==> config.mk <==
export PLATFORM = ihp-sg13g2
export DESIGN_NAME = alu_serial_ctrl
export DESIGN_NICKNAME = d
export VERILOG_FILES = /design/src/rtl/alu_serial_ctrl.sv
export SDC_FILE = /design/constraint.sdc
export NUM_CORES = 1
export LEC_CHECK = 0
export BUFFER_PORTS_ARGS = -buffer_cell sg13g2_buf_2
export CORE_ASPECT_RATIO = 1.25
export CORE_MARGIN = 35
export CORE_UTILIZATION = 34
export CTS_CLUSTER_DIAMETER = 50
export DETAILED_ROUTE_END_ITERATION = 12
export PLACE_DENSITY_LB_ADDON = 0.1
export SYNTH_ARGS = -nofsm -noshare
export SYNTH_HDL_FRONTEND = slang
export SYNTH_SLANG_ARGS = --single-unit
==> constraint.sdc <==
create_clock -name clk -period 1.3 [get_ports clk]
set_input_delay 0.13 -clock clk [delete_from_list [all_inputs] [get_ports clk]]
set_output_delay 0.13 -clock clk [all_outputs]
set_load 0.03 [all_outputs]
==> src/rtl/alu_serial_ctrl.sv <==
`default_nettype none
// ============================================================================
// Module   : alu_serial_ctrl
// Purpose  : Bit-serial ALU controller for ADD/SUB/MUL/AND/OR/XOR, one bit per clock.
// Revision : 1.0 - initial release
// ============================================================================
module alu_serial_ctrl #(
  parameter int WIDTH = 8
) (
  input  logic             clk,
  input  logic             rst_n,
  input  logic             start,
  input  logic [2:0]       op,
  input  logic [WIDTH-1:0] a,
  input  logic [WIDTH-1:0] b,
  output logic             busy,
  output logic             done,
  output logic [WIDTH-1:0] result,
  output logic             carry_out,
  output logic             op_err
);

  localparam int             c_cw     = $clog2(WIDTH);
  localparam logic [c_cw-1:0] c_last  = c_cw'(WIDTH - 1);
  localparam logic [2:0]     c_op_add = 3'd0;
  localparam logic [2:0]     c_op_sub = 3'd1;
  localparam logic [2:0]     c_op_mul = 3'd2;
  localparam logic [2:0]     c_op_and = 3'd3;
  localparam logic [2:0]     c_op_or  = 3'd4;
  localparam logic [2:0]     c_op_xor = 3'd5;

  typedef enum logic [1:0] {
    S_IDLE = 2'd0,
    S_RUN  = 2'd1,
    S_DONE = 2'd2
  } state_t;

  state_t           r_state;
  state_t           w_next_state;
  logic [WIDTH-1:0] r_a;
  logic [WIDTH-1:0] r_b;
  logic [2:0]       r_op;
  logic [c_cw-1:0]  r_k;
  logic [c_cw-1:0]  r_j;
  logic             r_c;
  logic [WIDTH-1:0] r_res;
  logic             r_carry_out;
  logic             r_op_err;

  logic            w_valid;
  logic            w_last_bit;
  logic            w_last_pass;
  logic [c_cw-1:0] w_idx;
  logic            w_x;
  logic            w_y;
  logic            w_sum;
  logic            w_cout;
  logic            w_rbit;

  assign w_valid     = (r_op <= c_op_xor);
  assign w_last_bit  = (r_k == c_last);
  assign w_last_pass = (r_j == c_last);
  assign w_idx       = r_k - r_j;

  // Full-adder operands: MUL adds the shifted partial-product bit into the
  // accumulator bit that is currently rotated into position 0.
  always_comb begin
    w_x    = r_a[r_k];
    w_y    = r_b[r_k];
    w_rbit = 1'b0;
    case (r_op)
      c_op_sub: w_y = ~r_b[r_k];
      c_op_mul: begin
        w_x = r_res[0];
        w_y = (r_k >= r_j) ? (r_a[w_idx] & r_b[r_j]) : 1'b0;
      end
      default: ;
    endcase
    w_sum  = w_x ^ w_y ^ r_c;
    w_cout = (w_x & w_y) | (r_c & (w_x ^ w_y));
    case (r_op)
      c_op_and: w_rbit = r_a[r_k] & r_b[r_k];
      c_op_or:  w_rbit = r_a[r_k] | r_b[r_k];
      c_op_xor: w_rbit = r_a[r_k] ^ r_b[r_k];
      default:  w_rbit = w_sum;
    endcase
  end

  always_ff @(posedge clk or negedge rst_n) begin
    if (!rst_n) r_state <= S_IDLE;
    else        r_state <= w_next_state;
  end

  // Invalid ops still spend one cycle in RUN so done lands one cycle after acceptance.
  always_comb begin
    w_next_state = r_state;
    case (r_state)
      S_IDLE: if (start) w_next_state = S_RUN;
      S_RUN: begin
        if (!w_valid)
          w_next_state = S_DONE;
        else if (w_last_bit && ((r_op != c_op_mul) || w_last_pass))
          w_next_state = S_DONE;
      end
      S_DONE:  w_next_state = S_IDLE;
      default: w_next_state = S_IDLE;
    endcase
  end

  always_ff @(posedge clk or negedge rst_n) begin
    if (!rst_n) begin
      r_a         <= '0;
      r_b         <= '0;
      r_op        <= '0;
      r_k         <= '0;
      r_j         <= '0;
      r_c         <= 1'b0;
      r_res       <= '0;
      r_carry_out <= 1'b0;
      r_op_err    <= 1'b0;
    end else begin
      case (r_state)
        S_IDLE: begin
          if (start) begin
            r_a         <= a;
            r_b         <= b;
            r_op        <= op;
            r_k         <= '0;
            r_j         <= '0;
            r_c         <= (op == c_op_sub);
            r_res       <= '0;
            r_carry_out <= 1'b0;
            r_op_err    <= 1'b0;
          end
        end
        S_RUN: begin
          if (!w_valid) begin
            r_op_err <= 1'b1;
          end else begin
            r_res <= {w_rbit, r_res[WIDTH-1:1]};
            r_c   <= w_cout;
            if (w_last_bit) begin
              r_k <= '0;
              r_j <= r_j + 1'b1;
              if (r_op == c_op_mul)
                r_c <= 1'b0;
              else
                r_carry_out <= ((r_op == c_op_add) || (r_op == c_op_sub)) ? w_cout : 1'b0;
            end else begin
              r_k <= r_k + 1'b1;
            end
          end
        end
        default: ;
      endcase
    end
  end

  assign busy      = (r_state != S_IDLE);
  assign done      = (r_state == S_DONE);
  assign result    = r_res;
  assign carry_out = r_carry_out;
  assign op_err    = r_op_err;

endmodule
`default_nettype wire

Word-level counts from Yosys, hierarchy flattened
Index checks and enable logic that the tools add are counted.
W data, S select, Z words.
Word-level totals
  register bits: 38
  input port bits: 22
  output and inout bits: 12
Cells by class
  bitwise gates (word level): 10
  reduce and logical (&&, ||, !) cells: 13
  mux-type cells: 39
  order comparisons: 5
  add/subtract/negate cells: 3
  eq/ne operators: 17
Operators with widths (count)
  $mux W1: 16
  $mux W8: 2
  $pmux W8 S2: 1
  $mux W3: 5
  $bmux W1 S3: 4
  $eq A3 B3 Y1 const B: 4
  $lt A3 B4 Y1 const B: 3
  $pmux W3 S2: 2
  $ne A2 B2 Y1 const B: 5
  $pmux W1 S2: 4
  $add A3 B1 Y3 const B: 2
  $eq A3 B1 Y1 const B: 2
  $eq A3 B2 Y1 const B: 2
  $mux W2: 3
  $reduce_and A3 Y1: 2
  $reduce_and A5 Y1: 1
  $and A1 B1 Y1: 4
  $pmux W2 S2: 1
  $reduce_and A2 Y1: 2
  $reduce_and A4 Y1: 1
  $reduce_bool A2 Y1: 2
  $ge A3 B3 Y1: 1
  $le A3 B3 Y1 const B: 1
  $logic_not A3 Y1: 1
  12 further kinds: 16

Depth between registers and ports, before layout
Gate-level depths: netlist of the first run.
  depth in word-level cells: 14
  depth in mapped cells: 9

Least setup slack after synthesis of the first run
No wires, ideal clock.
  path kind: register to register
  from: register r_k[1]
  to: register r_c
  arrival time: 1.143 ns
  setup slack: 0.024 ns
  required time: 1.167 ns
  clock period less this slack: 1.276 ns
  cell stages (with the launch flop): 9
  cell sequence: dfrbpq_1 > buf_16 > xor2_1 > mux2_1 > a21oi_2 > a221oi_1 > nand2_2 > nand4_1 > nand4_1
On the way
  longest elaborated chain between the ends: 13
  elaborated cells on any way between the ends: 22
  those cells by class: add/sub: 1; order compare: 1; eq/ne: 1; mux: 13; bitwise: 6
Ends and longest elaborated chain
  start, declared: RTL line 43  | logic [c_cw-1:0] r_k;
  start signal, assigned: RTL line 150  | r_k <= r_k + 1'b1;
  $sub A3 B3 Y3: RTL line 63  | assign w_idx = r_k - r_j;
  $bmux W1 S3: RTL line 75  | w_y = (r_k >= r_j) ? (r_a[w_idx] & r_b[r_j]) : 1'b0;
  $mux W1 (not written as such): RTL line 75
  $and A1 B1 Y1: RTL line 75
  $mux W1: RTL line 75
  $pmux W1 S2: RTL line 71  | case (r_op)
  $xor A1 B1 Y1: RTL line 80  | w_cout = (w_x & w_y) | (r_c & (w_x ^ w_y));
  $and A1 B1 Y1: RTL line 80
  $or A1 B1 Y1: RTL line 80
  $mux W1: RTL line 145  | if (r_op == c_op_mul)
  $mux W1 *: RTL line 142  | if (w_last_bit) begin
  $mux W1 *: RTL line 137  | if (!w_valid) begin
  $pmux W1 S2 *: RTL line 122  | case (r_state)
  end signal, assigned: RTL line 130  | r_c <= (op == c_op_sub);
  end signal, assigned: RTL line 141  | r_c <= w_cout;
  end, declared: RTL line 45  | logic r_c;
Every way passes the cells marked *; elsewhere a longest branch is shown, timed or not. The select of a mux whose other input is x is not followed.
A chain may end at the register's enable or synchronous reset.

Worst setup path in the final report of the first run
  from: register r_k[0]
  to: register r_c
The elaborated chain is that of the path after synthesis.

==> results of run 1 <==
-- stage by stage --
stage | hold WS, ns | power [mW] | worst slack, ns
floorplan | 0.227 | 4.23 | 0.0241
global placement | 0.274 | 4.94 | -0.127
detailed placement | 0.278 | 4.94 | -0.0936
CTS | 0.0728 | 5.54 | -0.00727
global route | 0.0582 | 5.84 | -0.0902
finish | 0.0883 | 5.48 | -0.0185
-- layer usage --
metal	share of wire, %	track usage [%]	vias up
Metal1	-	-	998
Metal4	2.0	0	2
Metal3	41	5.66	22
Metal5	0.058	0	-
Metal2	57	9.61	814
-- logic make-up after synthesis --
logic type / count (synthesis) / share of synthesized area (%)
mux: 33 / 18.2
compound gates: 36 / 9.09
buf+inv: 35 / 8.03
xor+xnor: 9 / 3.20
simple gates: 74 / 16.0
flops: 38 / 45.5
-- layout by cell type (no fill, tap or decap), drive strengths merged, types with 2 or more instances in the layout --
master,netlist,layout
nor4,3,3
or2,2,2
and2,11,11
buf,14,99
nand2,18,18
nand4,6,6
o21ai,12,12
inv,21,23
nand2b,5,5
dfrbpq,38,38
nor2,10,10
a22oi,8,8
a221oi,4,4
mux4,7,7
xnor2,5,5
nor2b,8,8
mux2,26,26
nand3,7,7
a21oi,11,11
xor2,4,4
-- worst max-delay path by stage --
stage | to | slack (ns) | start
2_1_floorplan | r_c$_DFFE_PN0P_ | 0.02 | r_k[1]$_DFFE_PN0P_
6_report | r_c$_DFFE_PN0P_ | -0.02 | r_k[0]$_DFFE_PN0P_
5_1_grt | r_c$_DFFE_PN0P_ | -0.09 | r_j[1]$_DFFE_PN0P_
4_1_cts | r_c$_DFFE_PN0P_ | -0.007 | r_k[0]$_DFFE_PN0P_
3_3_place_gp | r_c$_DFFE_PN0P_ | -0.13 | r_j[0]$_DFFE_PN0P_
3_5_place_dp | r_c$_DFFE_PN0P_ | -0.09 | r_j[0]$_DFFE_PN0P_
-- layout make-up --
cell class	instances	area share, %
Multi-Input combinational cell	152	39.8
Sequential cell	38	38.8
Clock inverter	2	0.227
Clock buffer	9	2.72
Timing Repair Buffer	90	16.0
Inverter	21	2.38
-- sequential cells by signal, summed over array words and instances (netlist names) --
register and count:
op_err 1, r_c 1, r_k 3, r_j 3
r_b 8, r_state 2, r_a 8, carry_out 1
r_op 3, result 8
-- power by group --
group,total (mW),switching (mW),internal [mW]
clock,0.530,0.271,0.258
combinational,2.42,1.16,1.26
sequential,2.53,0.284,2.25
total,5.48,1.72,3.77
-- what timing repair did --
| action | in CTS | in global routing |
|---|---|---|
| resized for setup | 10 | 1 |
| setup buffers | 4 | 1 |
| setup endpoints to repair | 3 | 4 |
| endpoints found under the hold margin | 0 | 0 |
| pin swaps | 5 | 5 |
-- worst max-delay path, stage by stage, from the launching register on --
cell	delay, ns
sg13g2_dfrbpq_2	0.20
sg13g2_buf_4	0.12
sg13g2_mux4_1	0.23
sg13g2_mux2_2	0.16
sg13g2_mux2_2	0.17
sg13g2_and2_1	0.09
sg13g2_nand2_1	0.04
sg13g2_and2_1	0.08
sg13g2_nand4_1	0.10
==> metrics.log, run 1 <==
[metrics] outcome: finished, violations left
[metrics] violated checks: negative setup slack
[metrics] maximum level of the CTS H-tree: 3
[metrics] top cell type's share of synthesized area: a little under half
[metrics] Placer Congestion: between 0.4 and 0.5
[metrics] number of DRC markers after the initial detailed-route iteration: 64
[metrics] area growth from synthesis to final layout: 17.6%
[metrics] vertical die dimension: between 150 and 200 um
[metrics] Hold Path Depth: 2
[metrics] areal power density over the cells: about 1100 mW/mm2
[metrics] placement row count: 31
[metrics] pins over their fanout limit: 0
[metrics] WL Metal4: ~170 um
[metrics] total iterations of the first detailed-routing run: 4
[metrics] part of the Yosys area used for sequential elements: 45.5%
[metrics] placement-stage cell area: 0.00460 mm2
[metrics] final setup margin: -0.0185 ns
[metrics] transition time of the tightest slew-check pin: 0.236 ns
[metrics] static leakage power: ~440 nW
[metrics] Final Cell Area: 0.00481 mm2
[metrics] final-report setup violation count: 1
[metrics] maxcap violations: 0
[metrics] largest cells by area after synthesis: sg13g2_dfrbpq_1 (46%), sg13g2_mux2_1 (11%), sg13g2_mux4_1 (6.5%)
[metrics] achievable clock frequency: 0.758 GHz
[metrics] hold crit path type: input pin to flop
[metrics] sum of routed wire segments on Metal2: 4940 um
[metrics] sum of negative setup slack: -0.0185 ns
[metrics] Post-Layout Cell Count: 312
[metrics] port bufs: 33
[metrics] area of the multi-input gates: about 0.0019 mm2
[metrics] RR Startpoint: r_k[0]$_DFFE_PN0P_
[metrics] data arrival time of the critical path: 1.42 ns
[metrics] proportion of layout cells with a drive suffix above 1: between 20% and 30%
[metrics] Critical Path RT: approximately 1.4 ns
[metrics] commonest cells in the netlist: sg13g2_dfrbpq_1 (38), sg13g2_mux2_1 (24), sg13g2_inv_1 (21), sg13g2_nand2_1 (17), sg13g2_o21ai_1 (12)
[metrics] Post-DRT Antenna Nets: 0
[metrics] hold path startpoint: a[6]
[metrics] type of the worst setup path: flop to flop
[metrics] depth of the worst register-to-register path: 8
[metrics] post-detailed-route DRC marker count: 0
[metrics] Placed Instances: between 200 and 300
[metrics] vias: 1836
[metrics] Synth cell types: 32
[metrics] GRT Overall Usage: 3.71%
[metrics] Layout Nets: about 330
[metrics] TritonCTS clock tree: done
[metrics] first-pass GRT wire length: 13300 um
[metrics] endpoint of the worst hold path: r_a[6]$_DFFE_PN0P_
[metrics] Final Util: approximately two fifths
[metrics] Yosys top cell by area: sg13g2_dfrbpq_1
[metrics] die width: about 170 um
[metrics] dominant cell by count in the synthesized netlist: sg13g2_dfrbpq_1
[metrics] Syn Inst Count: approximately 230
[metrics] sort of element at the end of the critical path: flop
[metrics] critical register-to-register path endpoint: r_c$_DFFE_PN0P_
[metrics] startpoint kind of the worst setup timing path: flop
[metrics] final critical-path required period: 1.32 ns
[metrics] initial antenna violation count: 0
[metrics] Final Max Tran Viols: 0
[metrics] Synth warnings: 1
[metrics] clock tree root driver cell: sg13g2_buf_4
[metrics] Post-Synthesis Cell Area: between 0.004 and 0.005 mm2
[metrics] sinks on the clock net: 38
[metrics] Metal3 wirelength from detailed routing: ~3500 um
[metrics] Inserted Diodes: 0
[metrics] synthesized flop and latch total: 38
[metrics] cts-stage hold buffer count: 0
[metrics] reg-to-reg setup timing slack: -0.02 ns
[metrics] Setup Skew: roughly 0.0076 ns
[metrics] most frequently used flop master after synthesis: sg13g2_dfrbpq_1
[metrics] final worst path period share: 101%
[metrics] hpwl dp: slightly above 7000 um
[metrics] headroom to the max-slew limit: 90.6%
[metrics] Clock Tree Buf Depth: 2
[metrics] drt total wl: 8650 um
[metrics] total clock buffers created by CTS: 9
[metrics] effective utilization at floorplan: 35.6%
[metrics] vias in the first global route: between 1500 and 2000
[metrics] count of filler cells inserted in the layout: between 700 and 800
[metrics] VDD IR max: ~0.0082 V
[metrics] number of top-level design ports: 34
[metrics] FF/Latch Area: around 0.0019 mm2
[metrics] wire per inst: 27.7 um
[metrics] RSZ-0062 raised after global routing: true
[metrics] clock latency on the worst-skew pair: roughly 0.23 ns
[metrics] Final Hold Fails: 0
[metrics] Reg clk slew, reported paths: about 0.04 ns
[metrics] number of well-tap cells placed: 0
[metrics] number of vias per cell: ~6
[metrics] worst-path fanout max: 5
[metrics] mean instance size in the synthesized netlist: 18.2 um2
[metrics] core box area: ~0.011 mm2
[metrics] overall overflow remaining after global route: 0
[metrics] Post-Synthesis Net Count: roughly 250
[metrics] die footprint: roughly 0.032 mm2
[metrics] largest net degree at the start of global routing: 9
Note: power is estimated with default switching activity, not from simulation.
==> run 2, diff against run 1 <==
==> constraint.sdc (replaced) <==
create_clock -name clk -period 1.23 [get_ports clk]
set_input_delay 0.123 -clock clk [delete_from_list [all_inputs] [get_ports clk]]
set_output_delay 0.123 -clock clk [all_outputs]
set_load 0.03 [all_outputs]
==> run 2 against run 1 <==
Sequential share of layout area down 0.65 points. Total power is 8.6% higher. Routed wire length about the same. Die area unchanged. Utilization increased by 0.79 points. The flow still finishes with violations (negative setup slack). Worst setup slack worse by 0.046 ns. Global-route usage about the same. Via count grew 1.1%. Clock-buffer cell count rose by 5. Register-to-register slack lost 0.05 ns. First-iteration DRC count rose by 27%. Critical path depth rose by 2.
==> metrics.log, run 2 (synthesis gave the netlist of run 1 again) <==
[metrics] initial antenna violation count: 0 (unchanged)
[metrics] data arrival time of the critical path: 1.40 ns (-0.02 ns)
[metrics] total iterations of the first detailed-routing run: 4 (unchanged)
[metrics] startpoint kind of the worst setup timing path: flop
[metrics] proportion of layout cells with a drive suffix above 1: 22.8% (+1.3 points)
[metrics] vias: 1856 (+1.1%)
[metrics] static leakage power: 429 nW (-2.0%)
[metrics] placement row count: 31 (unchanged)
[metrics] headroom to the max-slew limit: 90.6% (about the same)
[metrics] sum of negative setup slack: -0.153 ns (-0.135 ns)
[metrics] Setup Skew: 0.00803 ns (+0.000447 ns)
[metrics] final setup margin: -0.0643 ns (-0.0457 ns)
[metrics] first-pass GRT wire length: 13100 um (-1.5%)
[metrics] die width: 168 um (unchanged)
[metrics] commonest non-fill, non-tap cells in the layout: sg13g2_buf_1 (51), sg13g2_buf_2 (50), sg13g2_dfrbpq_1 (33), sg13g2_inv_1 (23), sg13g2_mux2_1 (22)
[metrics] drt total wl: 8650 um (about the same)
[metrics] port bufs: 33 (unchanged)
[metrics] cell class contributing the biggest share of worst-path delay: compound AO/OA/AOI/OAI gates
[metrics] cts-stage hold buffer count: 0 (unchanged)
[metrics] clock latency on the worst-skew pair: 0.24 ns (about the same)
[metrics] depth of the worst register-to-register path: 10 (+2)
[metrics] maximum level of the CTS H-tree: 3 (unchanged)
[metrics] Layout Nets: 342 (+2.4%)
[metrics] placement-stage cell area: 0.00464 mm2 (+0.99%)
[metrics] area growth from synthesis to final layout: 19.8%
[metrics] number of well-tap cells placed: 0 (unchanged)
[metrics] sinks on the clock net: 38 (unchanged)
[metrics] hold crit path type: input pin to flop
[metrics] worst-path fanout max: 6 (+1)
[metrics] Worst path depth: 10 (+2)
[metrics] number of top-level design ports: 34 (unchanged)
[metrics] RR Startpoint: r_k[0]$_DFFE_PN0P_
[metrics] Final Util: 42.7% (+0.79 points)
[metrics] Placer Congestion: 0.481 (+0.48%)
[metrics] slowest stage cell, crit path: sg13g2_dfrbpq_2
[metrics] highest layer used for signal routing: Metal4
[metrics] vertical die dimension: 193 um (unchanged)
[metrics] Metal3 wirelength from detailed routing: 3620 um (+2.3%)
[metrics] sort of element at the end of the critical path: flop
[metrics] Worst Path Buf+Inv: 4 (+3)
[metrics] overall overflow remaining after global route: 0 (unchanged)
[metrics] Inserted Diodes: 0 (unchanged)
[metrics] Total Power: 5.95 mW (+8.6%)
[metrics] hold path startpoint: a[1]
[metrics] effective utilization at floorplan: 35.6% (unchanged)
[metrics] core box area: 0.0115 mm2 (unchanged)
[metrics] final-report setup violation count: 3 (+2)
[metrics] hpwl dp: 6910 um (-2.2%)
[metrics] commonest non-fill, non-tap cell in the layout: sg13g2_buf_1
[metrics] transition time of the tightest slew-check pin: 0.236 ns (-0.000419 ns)
[metrics] areal power density over the cells: 1220 mW/mm2 (+6.6%)
[metrics] RSZ-0062 raised after global routing: true
[metrics] TritonCTS clock tree: done
[metrics] Post-DRT Antenna Nets: 0 (unchanged)
[metrics] cells along the critical path: buf_8 -> buf_2 -> buf_2 -> a22oi_1 -> a21oi_1 -> a21o_1 -> a221oi_1 -> buf_2 -> nand3b_1 -> nand4_1
[metrics] Critical Path RT: 1.34 ns (-0.06 ns)
[metrics] Hold Path Depth: 2 (unchanged)
[metrics] violated checks: negative setup slack
[metrics] achievable clock frequency: 0.773 GHz (+1.9%)
[metrics] Clock Tree Buf Depth: 2 (unchanged)
[metrics] total clock buffers created by CTS: 9 (unchanged)
[metrics] outcome: finished, violations left
[metrics] WL Metal4: 133 um (-22%)
[metrics] Final Cell Area: 0.00490 mm2 (+1.9%)
[metrics] VDD IR max: 0.00992 V (+21%)
[metrics] Crit path top cell by count: sg13g2_buf_2
[metrics] Final Max Tran Viols: 0 (unchanged)
[metrics] type of the worst setup path: flop to flop
[metrics] sum of routed wire segments on Metal2: 4890 um (-0.95%)
[metrics] clock tree root driver cell: sg13g2_buf_4
[metrics] pins over their fanout limit: 0 (unchanged)
[metrics] maxcap violations: 0 (unchanged)
[metrics] number of DRC markers after the initial detailed-route iteration: 81 (+27%)
[metrics] highest cell delay on the worst timing path: 0.19 ns (-0.04 ns)
[metrics] GRT Overall Usage: 3.71% (+0.0060 points)
[metrics] post-detailed-route DRC marker count: 0 (unchanged)
[metrics] vias in the first global route: 1919 (+0.21%)
[metrics] number of vias per cell: 5.71 (-3.0%)
[metrics] Final Hold Fails: 0 (unchanged)
[metrics] final critical-path required period: 1.29 ns (-0.0243 ns)
[metrics] crit path launch: r_k[0]$_DFFE_PN0P_
[metrics] die footprint: 0.0324 mm2 (unchanged)
[metrics] wire per inst: 26.6 um (-4.1%)
[metrics] largest net degree at the start of global routing: 9 (unchanged)
[metrics] final worst path period share: 105% (+3.8 points)
[metrics] Reg clk slew, reported paths: 0.05 ns (about the same)
## run 2: cell count changes in the layout (fill, tap and decap cells not counted)
cell / change
sg13g2_buf_1: +7
sg13g2_dfrbpq_2: +2
sg13g2_nor2b_2: -1
sg13g2_buf_2: +7
sg13g2_buf_8: -1
sg13g2_dfrbpq_1: -2
sg13g2_nor2b_1: +1
## run 2: worst paths after layout
check	end	slack, ns
max in group asynchronous	r_b[7]$_DFFE_PN0P_	0.73
setup / recovery	result[7]$_DFFE_PN0P_	-0.06
min in group asynchronous	r_a[0]$_DFFE_PN0P_	0.14
hold reg to reg	op_err$_DFFE_PN0P_	0.29
setup reg to reg	result[7]$_DFFE_PN0P_	-0.06
hold / removal	r_a[1]$_DFFE_PN0P_	0.07
## run 2: timing repair
action,in CTS,in global routing
cloned,0,0
setup buffers,5,1
endpoints found under the hold margin,0,0
pin swaps,5,6
resized for setup,6,7
endpoints found under the setup margin,3,11
## run 2: worst reg2reg max path, stage by stage (launching register included)
cell,delay [ns]
sg13g2_dfrbpq_2,0.19
sg13g2_buf_8,0.08
sg13g2_buf_2,0.08
sg13g2_buf_2,0.08
sg13g2_a22oi_1,0.08
sg13g2_a21oi_1,0.08
sg13g2_a21o_1,0.12
sg13g2_a221oi_1,0.16
sg13g2_buf_2,0.13
sg13g2_nand3b_1,0.08
sg13g2_nand4_1,0.09
## run 2: area by class of cell
class / count / area, um2
Clock buffer: 14 / 167
Clock inverter: 2 / 10.9
Fill cell: 745 / 6580
Inverter: 21 / 114
Multi-Input combinational cell: 152 / 1910
Sequential cell: 38 / 1870
Timing Repair Buffer: 98 / 826
## run 2: per-layer routing
| metal | vias up | track usage, % |
|---|---|---|
| Metal5 | - | 0 |
| Metal2 | 806 | 9.58 |
| Metal1 | 1018 | - |
| Metal3 | 32 | 5.70 |
| Metal4 | 0 | 0 |
## run 2: report_power, final
part / internal, mW / switching, mW
combinational: 1.40 / 1.23
clock: 0.319 / 0.320
sequential: 2.38 / 0.309
total: 4.10 / 1.86
## run 2: through the flow
| step | instances | hold slack (ns) | worst slack, ns |
|---|---|---|---|
| 6_report | 325 | 0.0745 | -0.0643 |
| 5_1_grt | 325 | 0.0481 | -0.160 |
| 4_1_cts | 324 | 0.0584 | -0.0677 |
| 3_5_place_dp | 303 | 0.279 | -0.103 |
| 3_3_place_gp | 303 | 0.280 | -0.0965 |
| 2_1_floorplan | 225 | 0.220 | -0.00554 |
